$ cat src/rtl/jogo_pkg.sv
// Shared definitions for the memory-game control unit: state codes and parameter defaults.
package jogo_pkg;

    typedef enum logic [3:0] {
        INICIAL        = 4'h0,
        PREPARA        = 4'h1,
        INICIO_RODADA  = 4'h2,
        MOSTRA         = 4'h3,
        APAGA          = 4'h4,
        ESPERA_JOGADA  = 4'h5,
        PAUSADO        = 4'h6,
        REGISTRA       = 4'h7,
        COMPARA        = 4'h8,
        PROXIMA_JOGADA = 4'h9,
        PROXIMA_RODADA = 4'hA,
        ERROU_VIDA     = 4'hB,
        GANHOU         = 4'hC,
        PERDEU         = 4'hD
    } estado_t;

    localparam int NUM_RODADAS_PAD  = 16;
    localparam int TEMPO_MOSTRA_PAD = 1000;
    localparam int TEMPO_JOGADA_PAD = 5000;
    localparam int VIDAS_PAD        = 3;

    function automatic int max_int(input int a, input int b);
        return (a > b) ? a : b;
    endfunction

endpackage

$ cat src/rtl/contador_tempo.sv
// Interval timer: clear, count or hold, with an equality compare against a supplied limit.
module contador_tempo #(
    parameter int W = 4
) (
    input  logic         clock,
    input  logic         reset,
    input  logic         zera,
    input  logic         conta,
    input  logic [W-1:0] limite,
    output logic         fim
);

    logic [W-1:0] valor;

    always_ff @(posedge clock or negedge reset) begin
        if (!reset)
            valor <= '0;
        else if (zera)
            valor <= '0;
        else if (conta)
            valor <= valor + W'(1);
    end

    assign fim = (valor == limite);

endmodule

$ cat src/rtl/unidade_controle_param.sv
// Control unit for a memory game: shows a growing LED sequence, times player moves,
// tracks rounds and lives, and supports pausing while waiting for a move.
module unidade_controle_param
    import jogo_pkg::*;
#(
    parameter int NUM_RODADAS  = NUM_RODADAS_PAD,
    parameter int TEMPO_MOSTRA = TEMPO_MOSTRA_PAD,
    parameter int TEMPO_JOGADA = TEMPO_JOGADA_PAD,
    parameter int VIDAS        = VIDAS_PAD,
    localparam int AW = $clog2(NUM_RODADAS),
    localparam int VW = $clog2(VIDAS + 1)
) (
    input  logic          clock,
    input  logic          reset,
    input  logic          iniciar,
    input  logic          pausa,
    input  logic          jogada_feita,
    input  logic          jogada_correta,
    input  logic          nivel_rodadas,
    output logic [AW-1:0] endereco,
    output logic [AW-1:0] rodada,
    output logic [VW-1:0] vidas,
    output logic          ativa_leds_mem,
    output logic          vez_jogador,
    output logic          registraR,
    output logic          pronto,
    output logic          ganhou,
    output logic          perdeu,
    output logic          db_timeout,
    output logic [3:0]    db_estado
);

    localparam int TW = max_int(1, $clog2(max_int(TEMPO_MOSTRA, TEMPO_JOGADA)));
    localparam logic [TW-1:0] FIM_MOSTRA = TW'(TEMPO_MOSTRA - 1);
    localparam logic [TW-1:0] FIM_JOGADA = TW'(TEMPO_JOGADA - 1);

    estado_t       estado, prox;
    logic [AW-1:0] ultima;
    logic          fim, zera, conta;
    logic [TW-1:0] limite;
    logic          ultima_vida;

    assign ultima_vida = (vidas <= VW'(1));

    // The same timer serves the LED intervals and the move window.
    assign limite = (estado == ESPERA_JOGADA || estado == PAUSADO) ? FIM_JOGADA : FIM_MOSTRA;
    assign zera   = (estado == INICIO_RODADA) || (estado == PROXIMA_JOGADA) ||
                    ((estado == MOSTRA || estado == APAGA) && fim);
    assign conta  = (estado == MOSTRA) || (estado == APAGA) ||
                    (estado == ESPERA_JOGADA && !pausa && !fim);

    contador_tempo #(.W(TW)) u_timer (
        .clock  (clock),
        .reset  (reset),
        .zera   (zera),
        .conta  (conta),
        .limite (limite),
        .fim    (fim)
    );

    always_ff @(posedge clock or negedge reset) begin
        if (!reset)
            estado <= INICIAL;
        else
            estado <= prox;
    end

    always_comb begin
        prox = estado;
        case (estado)
            INICIAL:        if (iniciar) prox = PREPARA;
            PREPARA:        prox = INICIO_RODADA;
            INICIO_RODADA:  prox = MOSTRA;
            MOSTRA:         if (fim) prox = APAGA;
            APAGA:          if (fim) prox = (endereco == rodada) ? ESPERA_JOGADA : MOSTRA;
            ESPERA_JOGADA: begin
                if (pausa)
                    prox = PAUSADO;
                else if (fim)
                    prox = ultima_vida ? PERDEU : ERROU_VIDA;
                else if (jogada_feita)
                    prox = REGISTRA;
            end
            PAUSADO:        if (!pausa) prox = ESPERA_JOGADA;
            REGISTRA:       prox = COMPARA;
            COMPARA: begin
                if (!jogada_correta)
                    prox = ultima_vida ? PERDEU : ERROU_VIDA;
                else if (endereco < rodada)
                    prox = PROXIMA_JOGADA;
                else if (rodada == ultima)
                    prox = GANHOU;
                else
                    prox = PROXIMA_RODADA;
            end
            PROXIMA_JOGADA: prox = ESPERA_JOGADA;
            PROXIMA_RODADA: prox = INICIO_RODADA;
            ERROU_VIDA:     prox = INICIO_RODADA;
            GANHOU, PERDEU: if (iniciar) prox = PREPARA;
            default:        prox = INICIAL;
        endcase
    end

    always_ff @(posedge clock or negedge reset) begin
        if (!reset) begin
            endereco   <= '0;
            rodada     <= '0;
            vidas      <= '0;
            db_timeout <= 1'b0;
            ultima     <= '0;
        end else begin
            case (estado)
                PREPARA: begin
                    rodada     <= '0;
                    vidas      <= VW'(VIDAS);
                    db_timeout <= 1'b0;
                    ultima     <= nivel_rodadas ? AW'(NUM_RODADAS - 1) : AW'(NUM_RODADAS / 2 - 1);
                end
                INICIO_RODADA:  endereco <= '0;
                APAGA:
                    if (fim) endereco <= (endereco == rodada) ? '0 : endereco + AW'(1);
                ESPERA_JOGADA:
                    // Final timeout: no life left to spend, flag the cause.
                    if (!pausa && fim && ultima_vida) begin
                        vidas      <= '0;
                        db_timeout <= 1'b1;
                    end
                COMPARA:
                    if (!jogada_correta && ultima_vida) begin
                        vidas      <= '0;
                        db_timeout <= 1'b0;
                    end
                PROXIMA_JOGADA: endereco <= endereco + AW'(1);
                PROXIMA_RODADA: rodada   <= rodada + AW'(1);
                ERROU_VIDA:     vidas    <= vidas - VW'(1);
                default: ;
            endcase
        end
    end

    always_comb begin
        ativa_leds_mem = 1'b0;
        vez_jogador    = 1'b0;
        registraR      = 1'b0;
        pronto         = 1'b0;
        ganhou         = 1'b0;
        perdeu         = 1'b0;
        case (estado)
            MOSTRA:        ativa_leds_mem = 1'b1;
            ESPERA_JOGADA: vez_jogador    = 1'b1;
            REGISTRA:      registraR      = 1'b1;
            GANHOU: begin
                pronto = 1'b1;
                ganhou = 1'b1;
            end
            PERDEU: begin
                pronto = 1'b1;
                perdeu = 1'b1;
            end
            default: ;
        endcase
    end

    assign db_estado = estado;

endmodule

$ cat config.mk
export PLATFORM = asap7
export DESIGN_NAME = unidade_controle_param
export DESIGN_NICKNAME = d
export VERILOG_FILES = /design/src/rtl/jogo_pkg.sv /design/src/rtl/contador_tempo.sv /design/src/rtl/unidade_controle_param.sv
export SDC_FILE = /design/constraint.sdc
export NUM_CORES = 1
export LEC_CHECK = 0
export ABC_AREA = 1
export BUFFER_PORTS_ARGS = -buffer_cell BUFx2_ASAP7_75t_R
export CAP_MARGIN = 25
export CORE_MARGIN = 2
export CORE_UTILIZATION = 30
export CORNER = WC
export DETAILED_ROUTE_END_ITERATION = 8
export SYNTH_ARGS = -nofsm -noshare
export SYNTH_HDL_FRONTEND = slang
export SYNTH_SLANG_ARGS = --single-unit
export TNS_END_PERCENT = 5
$ cat constraint.sdc
# times in ps, capacitances in fF
create_clock -name clock -period 550 [get_ports clock]
set_input_delay 165 -clock clock [delete_from_list [all_inputs] [get_ports clock]]
set_output_delay 165 -clock clock [all_outputs]
set_load 5 [all_outputs]
## Word-level counts from Yosys, hierarchy flattened

Cells that the tools add are included.

- Output and inout port bits: 21
- Flip-flop bits (word level): 32
- Input port bits: 7
- Word-level logic and storage cells: 96

- Reduce and logical (&&, ||, !) cells: 27
- Multiplexer cells: 33
- $add $sub $neg: 4
- Equality and inequality tests: 23
- Magnitude comparators: 2

Operators with widths:

| cell | number |
|---|---|
| $mux W4 | 10 |
| $pmux W4 S10 | 1 |
| $mux W13 | 3 |
| $eq A4 B4 Y1 const B | 6 |
| $eq A4 B3 Y1 const B | 4 |
| $mux W3 | 5 |
| $add A13 B1 Y13 const B | 1 |
| $eq A13 B13 Y1 | 1 |
| $pmux W4 S3 | 1 |
| $add A4 B1 Y4 const B | 2 |
| $eq A4 B2 Y1 const B | 2 |
| $eq A4 B4 Y1 | 2 |
| $mux W1 | 8 |
| $ne A2 B2 Y1 const B | 4 |
| $pmux W2 S4 | 1 |
| $pmux W4 S2 | 1 |
| $logic_and A1 B1 Y1 | 6 |
| $reduce_and A3 Y1 | 2 |
| $reduce_bool A3 Y1 | 2 |
| $reduce_or A3 Y1 | 2 |
| $logic_or A1 B1 Y1 | 5 |
| $reduce_and A5 Y1 | 1 |
| $eq A4 B1 Y1 const B | 1 |
| $logic_not A4 Y1 | 1 |
| other kinds (12) | 17 |

## Longest topological paths before layout

Gate-level depths: netlist of run 1.

- Word-level depth: 9
- Gate-level depth with buffers: 12
- Mapped depth without buffers: 10

## Hierarchy

From an unflattened synthesis of run 1, not the netlist that was laid out.

- Cell total of the unflattened synthesis: 298
- Area total of the unflattened synthesis: 37.602 µm²

By module, submodules not included:

| module | cells an instance | area each (µm²) | seq. area each (µm²) | instances |
|---|---|---|---|---|
| unidade_controle_param | 197 | 23.270 | 6.444 | 1 |
| contador_tempo | 101 | 14.332 | 4.928 | 1 |

## Worst setup path before layout of run 1

No wires, ideal clock.

- Kind: reg-to-reg
- Start: reg estado[3], in the netlist db_estado[3]
- End: reg u_timer.valor[10]
- Stages on the path, launching flop included: 11
- Arrival time: 446.8 ps
- Path buffers: 1
- Library setup time: 35.4 ps
- Clock period less this slack: 482.2 ps
- Required time: 514.6 ps
- Path slack: 67.8 ps
- Path through: DFFASRHQNx1 -> INVx4 -> NOR2x2 -> AND2x4 -> INVx2 -> AND2x2 -> NAND2x1 -> AOI21x1 -> BUFx6f -> NOR3x1 -> NOR2x2

- Word-level cells in the longest chain between the ends: 8
- Elaborated cells between the ends (all ways): 19
- Classes of those cells: eq/ne: 7; mux: 2; reduce/logical: 10

RTL lines:

| element | line | text |
|---|---|---|
| start: declaration | unidade_controle_param.sv:37 | `estado_t estado, prox;` |
| start signal: assignment | unidade_controle_param.sv:65 | `estado <= prox;` |
| $eq A4 B3 Y1 (on tied branches) | unidade_controle_param.sv:46, unidade_controle_param.sv:50 |  |
| $logic_or A1 B1 Y1 | unidade_controle_param.sv:46 | `assign limite = (estado == ESPERA_JOGADA \|\| estado == PAUSADO) ? FIM_JOGADA : FIM_MOSTRA;` |
| $mux W13 | unidade_controle_param.sv:46 |  |
| $eq A13 B13 Y1 | contador_tempo.sv:24 | `assign fim = (valor == limite);` |
| $logic_not A1 Y1 | unidade_controle_param.sv:50 | `(estado == ESPERA_JOGADA && !pausa && !fim);` |
| $logic_and A1 B1 Y1 | unidade_controle_param.sv:50 |  |
| $logic_or A1 B1 Y1 | unidade_controle_param.sv:49 | `assign conta = (estado == MOSTRA) \|\| (estado == APAGA) \|\|` |
| $reduce_bool A2 Y1 (no source line) | -- |  |
| end signal: assignment | contador_tempo.sv:21 | `valor <= valor + W'(1);` |
| end: declaration | contador_tempo.sv:13 | `logic [W-1:0] valor;` |

Parallel ways exist; a longest one is shown, timed or not.
A chain may end at the register's enable or synchronous reset.

## Final worst setup path of run 1

- Start: reg estado[1], in the netlist db_estado[1]
- End: out perdeu

- Word-level cells in the longest chain between the ends: 2

RTL lines:

| element | line | text |
|---|---|---|
| $eq A4 B4 Y1 | unidade_controle_param.sv:148 | `case (estado)` |
| $mux W1 | unidade_controle_param.sv:148 |  |
| end: declaration | unidade_controle_param.sv:28 | `output logic perdeu,` |

Every way passes these cells.

==> results of run 1 <==
-- cell usage in the layout (no fill, tap or decap), types with 9 or more instances in the layout --
cell type / Yosys / layout
BUFx2: 5 / 32
NAND2x1: 36 / 36
AND3x1: 11 / 11
AO21x1: 18 / 18
TIEHIx1: 1 / 30
OAI21x1: 24 / 24
INVx1: 50 / 50
AOI21x1: 16 / 16
XOR2x2: 9 / 9
NAND3x1: 10 / 10
DFFASRHQNx1: 30 / 30
AND2x2: 16 / 15
NOR2x1: 35 / 34
-- registers in the layout, indices dropped and copies added (netlist names) --
register and cells:
db_estado 4, u_timer.valor 13, rodada 4, ultima 2, vidas 2, endereco 4
db_timeout 1
-- cells in the mapped netlist (3+ instances only) --
| library cell | number |
|---|---|
| AOI21x1 | 16 |
| NOR2x2 | 3 |
| OR3x1 | 3 |
| OAI21x1 | 24 |
| AO21x1 | 18 |
| INVx1 | 50 |
| BUFx2 | 5 |
| OA21x2 | 7 |
| NOR3x1 | 4 |
| INVx2 | 3 |
| NAND2x2 | 5 |
| NAND2x1 | 36 |
| AND2x2 | 16 |
| XOR2x2 | 9 |
| NAND3x1 | 10 |
| BUFx12f | 3 |
| AND3x1 | 11 |
| NOR2x1 | 35 |
| DFFASRHQNx1 | 30 |
-- stage by stage --
step | hold WS, ps | setup slack [ps] | instances | setup TNS [ps] | total power (uW)
6_report | 83.7 | 8.94 | 451 | 0 | 400
5_1_grt | 86.5 | -1.70 | 451 | -3.09 | 419
4_1_cts | 83.7 | 4.14 | 450 | 0 | 401
3_5_place_dp | 83.7 | 34.7 | 442 | 0 | 355
3_3_place_gp | 83.1 | 40.1 | 442 | 0 | 354
2_1_floorplan | 80.5 | 67.8 | 335 | 0 | 327
-- layout make-up --
class	instances	area, um^2	area share
tie cells	30	1.31	0.0297
inverters	57	2.86	0.0648
multi-input cells	209	22.6	0.512
clock inverters	1	0.0729	0.00165
flip-flops and latches	30	11.4	0.258
repair buffers	35	2.60	0.0588
well taps	82	2.39	0.0542
clock buffers	7	0.919	0.0208
-- cells by family after synthesis --
kind of cell	after synthesis
other cells	1
xor+xnor	11
fa+ha+maj	1
flops	30
simple gates	125
compound gates	72
buf+inv	66
-- worst paths after layout --
path	start	to	slack (ps)
setup / recovery	db_estado[1]	perdeu	9
hold / removal	u_timer.valor[2]	u_timer.valor[2]	84
setup reg to reg	db_estado[1]	u_timer.valor[10]	25
hold reg to reg	u_timer.valor[2]	u_timer.valor[2]	84
max in group asynchronous	reset	u_timer.valor[6]	380
min in group asynchronous	reset	vidas[0]	123
-- report_power, final --
group | internal, uW | switching, uW
Sequential | 61.3 | 15.7
Combinational | 103 | 175
Clock | 25.3 | 18.9
Total | 190 | 210
-- worst register-to-register path: cells and delay by family (launching register included) --
kind,cells,stage delay [ps]
AOI/OAI and AO/OA,4,134
buffers and inverters,2,92
DFF,1,153
and+or+nand+nor,4,120
-- routing by layer --
layer	wire [um]	GRT usage	part of all wire	vias up
M1	-	-	-	1054
M2	308	0.0912	0.42	1454
M3	354	0.0778	0.49	97
M4	48	0.0142	0.066	20
M5	14	0.00901	0.019	0
M6	0	0	0	0
M7	0	0	0	-
-- repair_timing --
item | in CTS | in global routing
endpoints found under the hold margin | 0 | 0
setup buffers | 0 | 1
pin swaps | 0 | 1
resized for setup | 2 | 2
setup endpoints to repair | 2 | 4
==> metrics.txt, run 1 <==
final period utilization 0.984; fin crit period 541 ps; Die ar. 233 um^2; CP max stage delay 151 ps; Post-DRT Antenna Nets 0; Synth Cell Area 38.1 um^2; TritonRoute pass-1 iters 2; Critical Path AT 376 ps; max-slew violation count 0; CTS tree built; layout cell share with drive strength beyond 1 0.263; required time of the worst setup path 385 ps; ys async rst share 1.00; root buffer cell BUFx4; family with the most delay on the worst path flip-flops; vias per cell 5.82; measured slew at the worst slew-check pin 211 ps; top post-synthesis cells by area DFFASRHQNx1 30%, NAND2x1 8.3%, NOR2x1 8.0%, OAI21x1 7.4%, INVx1 5.7%; clk slew on worst S/H paths 31 ps; wire length per cell 1.61 um; clk buf depth 2; clock sinks 30; Worst Reg-to-Reg Cells 10; Core Area 124 um^2; Initial Utilization 0.308; headroom to the max-slew limit 0.340; total leakage power between 0.4 and 0.5 uW; largest family of logic cells by synthesized area simple AND/OR/NAND/NOR gates; all-layer global routing usage 0.0395; Crit-path slowest cell DFFASRHQNx1; top-area cell type share of the netlist area 0.299; routed via count 2625; first-pass GRT wire length 1180 um; Peak Freq 1.85 GHz; # IOs 28; HPWL after DPL approximately 600 um; Adder-Cell Fraction of Synth Area 0.00345; design area 44.1 um^2; GR Overflow Total 0; die width roughly 15 um; H-tree depth 2; endpoints failing setup 0; top_reg_cell synth DFFASRHQNx1; post-synth top area cell DFFASRHQNx1; Remaining DRCs 0; number of global-route vias before repair 2435; power density over the cells 9070 nW/um^2; maxcap violations 0; Die Height about 15 um; Crit Path Category reg -> out; synthesized flop and latch total 30; status finished clean; port bufs 27; Unique masters post-synth 33; Final nets 375; Hold/Removal Path Class reg -> reg; Avg Inst Size Synth 0.124 um^2; post-synthesis instance total 306; crit-path cells INVx6 > NOR2x2 > AND3x1 > BUFx3; xor-xnor portion of the synthesized cell area 0.0463; 1st-iter DRT viols 31; largest net degree at the start of global routing 31; Crit Path Max Fanout 7; Buf/Inv on CP 2; Row Count roughly 40; Startpoint Class flop; FILL cells 602; hold depth 1; Simple-Gate Fraction of Synth Area 0.333; Setup Skew around 4.8 ps; Total Wirelength 725 um; Final GP Congestion 0.548; hold buffer count at CTS 0; final hold vios 0; Clock Latency Late Sink 79 ps; critical path depth 4; TritonCTS buffer count 5; Crit. End Element output pin; n_diodes 0; Peak supply drop 3.69 mV; dpl cell area ~43 um^2; compound-gate portion of the synthesized area 0.208; Area Overhead vs Synth 15.9%; Seq/Total Area, Yosys 0.299; utilization after layout 0.357; yosys synthesis warning count 1
Note: power is estimated with default switching activity, not from simulation.
==> run 2: changes to the inputs <==
==> constraint.sdc (replaced) <==
# times in ps, capacitances in fF
create_clock -name clock -period 550 [get_ports clock]
set_input_delay 27.5 -clock clock [delete_from_list [all_inputs] [get_ports clock]]
set_output_delay 27.5 -clock clock [all_outputs]
set_load 5 [all_outputs]
==> run 2 against run 1 <==
Against the previous run:
- via count grew 0.19%
- sequential cell count is the same
- final area shrank 0.63%
- critical path depth grew 6
- final cell count is the same
- clock skew shrank 0.45 ps
- register-to-register slack gained 12 ps
- critical endpoint is now u_timer.valor[10]
- largest cell class unchanged
==> metrics.txt, run 2 (synthesized netlist as in run 1, its figures left out) <==
Peak supply drop 4.19 mV (was 3.69 mV); Peak Freq 1.95 GHz (was 1.85 GHz); required time of the worst setup path 598 ps (was 385 ps); gr busiest metal M2 (unchanged); GR Overflow Total 0 (unchanged); Crit Path Max Fanout 16 (was 7); H-tree depth 2 (unchanged); Area Overhead vs Synth 15.2% (was 15.9%); Crit. End Element flop (was output pin); root buffer cell BUFx4 (unchanged); Post-DRT Antenna Nets 0 (unchanged); CTS resizes 0 (was 2); # placed instances 443 (was 442); RSZ-0062 raised after global routing no; Startpoint Class flop (unchanged); total leakage power 0.464 uW (was 0.471 uW); 1st-iter DRT viols 60 (was 31); largest net degree at the start of global routing 31 (unchanged); Remaining DRCs 0 (unchanged); number of global-route vias before repair 2515 (was 2435); final period utilization 0.932 (was 0.984); dpl cell area 43.0 um^2 (was 42.9 um^2); die width 15.3 um (unchanged); measured slew at the worst slew-check pin 214 ps (was 211 ps); M2 usage 0.0940 (was 0.0912); M3 Resource Use GR 0.0784 (was 0.0778); HPWL after DPL 597 um (was 598 um); crit-path cells INVx6 > NAND2x2 > AOI21x1 > OAI21x1 > NAND3x2 > AOI21x1 > BUFx5 > OAI21x1 > NAND2x2 > NOR2x2 (was INVx6 > NOR2x2 > AND3x1 > BUFx3); Largest Register u_timer.valor (unchanged); layout cell share with drive strength beyond 1 0.260 (was 0.263); CP max stage delay 145 ps (was 151 ps); Final GP Congestion 0.571 (was 0.548); first-pass GRT wire length 1200 um (was 1180 um); fin cells 451 (unchanged); vias per cell 5.83 (was 5.82); endpoints failing setup 0 (unchanged); maxcap violations 0 (unchanged); clock sinks 30 (unchanged); TritonCTS buffer count 5 (unchanged); Die Height 15.3 um (unchanged); Clock Latency Late Sink 77 ps (was 79 ps); max-slew violation count 0 (unchanged); Setup TNS 0 ps (unchanged); status finished clean (unchanged); CTS tree built (unchanged); Initial Utilization 0.308 (unchanged); Crit Path Category reg -> reg (was reg -> out); TritonRoute pass-1 iters 2 (unchanged); Critical Path AT 561 ps (was 376 ps); clk buf depth 2 (unchanged); headroom to the max-slew limit 0.331 (was 0.340); max reg flops 13 (unchanged); n_diodes 0 (unchanged); power density over the cells 8860 nW/um^2 (was 9070 nW/um^2); # IOs 28 (unchanged); Hold/Removal Path Class in -> reg (was reg -> reg); fin crit period 513 ps (was 541 ps); grt M4 use 0.0109 (was 0.0142); Die ar. 233 um^2 (unchanged); Final nets 377 (was 375); commonest non-fill, non-tap cells in the layout 50 x INVx1, 36 x NAND2x1, 36 x BUFx2 (was 50 x INVx1, 36 x NAND2x1, 34 x NOR2x1); port bufs 27 (unchanged); all-layer global routing usage 0.0395 (about the same); design area 43.9 um^2 (was 44.1 um^2); clk slew on worst S/H paths 29 ps (was 31 ps); Crit-path slowest cell DFFASRHQNx1 (unchanged); Core Area 124 um^2 (unchanged); wire length per cell 1.61 um (about the same); final hold vios 0 (unchanged); routed via count 2630 (was 2625); Total Wirelength 727 um (was 725 um); Row Count 41 (unchanged); commonest non-fill, non-tap cell in the layout INVx1 (unchanged); Setup Skew 4.38 ps (was 4.83 ps)
-- run 2: routing by layer --
layer / wire length, um / up-vias
M2: 310 / 1444
M7: 0 / -
M5: 11 / 0
M4: 52 / 14
M3: 352 / 116
M6: 0 / 0
M1: - / 1056
-- run 2: timing repair --
item	4_1_cts	5_1_grt
hold endpoints to repair	31	0
setup buffers	0	0
hold buffers	2	0
-- run 2: worst paths after layout --
| path | slack [ps] | to | startpoint | cells past startpoint |
|---|---|---|---|---|
| max | 37 | u_timer.valor[10] | db_estado[1] | 10 |
| min in group asynchronous | 12 | vidas[1] | reset | 2 |
| min | 6 | ultima[3] | nivel_rodadas | 3 |
| min reg2reg | 84 | u_timer.valor[2] | u_timer.valor[2] | 1 |
| max in group asynchronous | 491 | u_timer.valor[10] | reset | 2 |
| max reg2reg | 37 | u_timer.valor[10] | db_estado[1] | 10 |
-- run 2: power breakdown --
| group | switching [uW] | internal (uW) | total [uW] |
|---|---|---|---|
| clock | 16.4 | 17.6 | 34.0 |
| combinational | 172 | 102 | 275 |
| sequential | 18.1 | 61.3 | 79.5 |
-- run 2: cell type report --
type	instances	area, um^2
timing repair buffer	37	2.74
tap	82	2.39
tie	30	1.31
sequential	30	11.4
multi-input combinational	209	22.5
inverter	57	2.86
fill	629	79.9
clock buffer	6	0.685
-- run 2: metrics by stage --
stage | total power (uW) | hold slack (ps) | utilization | worst slack [ps]
floorplan | 327 | -0.748 | - | 67.8
global placement | 356 | 66.8 | 0.348 | 41.3
detailed placement | 357 | 67.4 | 0.348 | 43.2
CTS | 392 | 5.99 | 0.354 | 39.3
global route | 408 | 4.22 | 0.354 | 20.4
finish | 389 | 6.14 | 0.354 | 37.3
-- run 2: critical path, delay by kind of cell (launching register included) --
kind | cells | cell delay (ps)
buffers and inverters | 2 | 89
DFF | 1 | 145
AOI/OAI and AO/OA | 4 | 127
and+or+nand+nor | 4 | 117
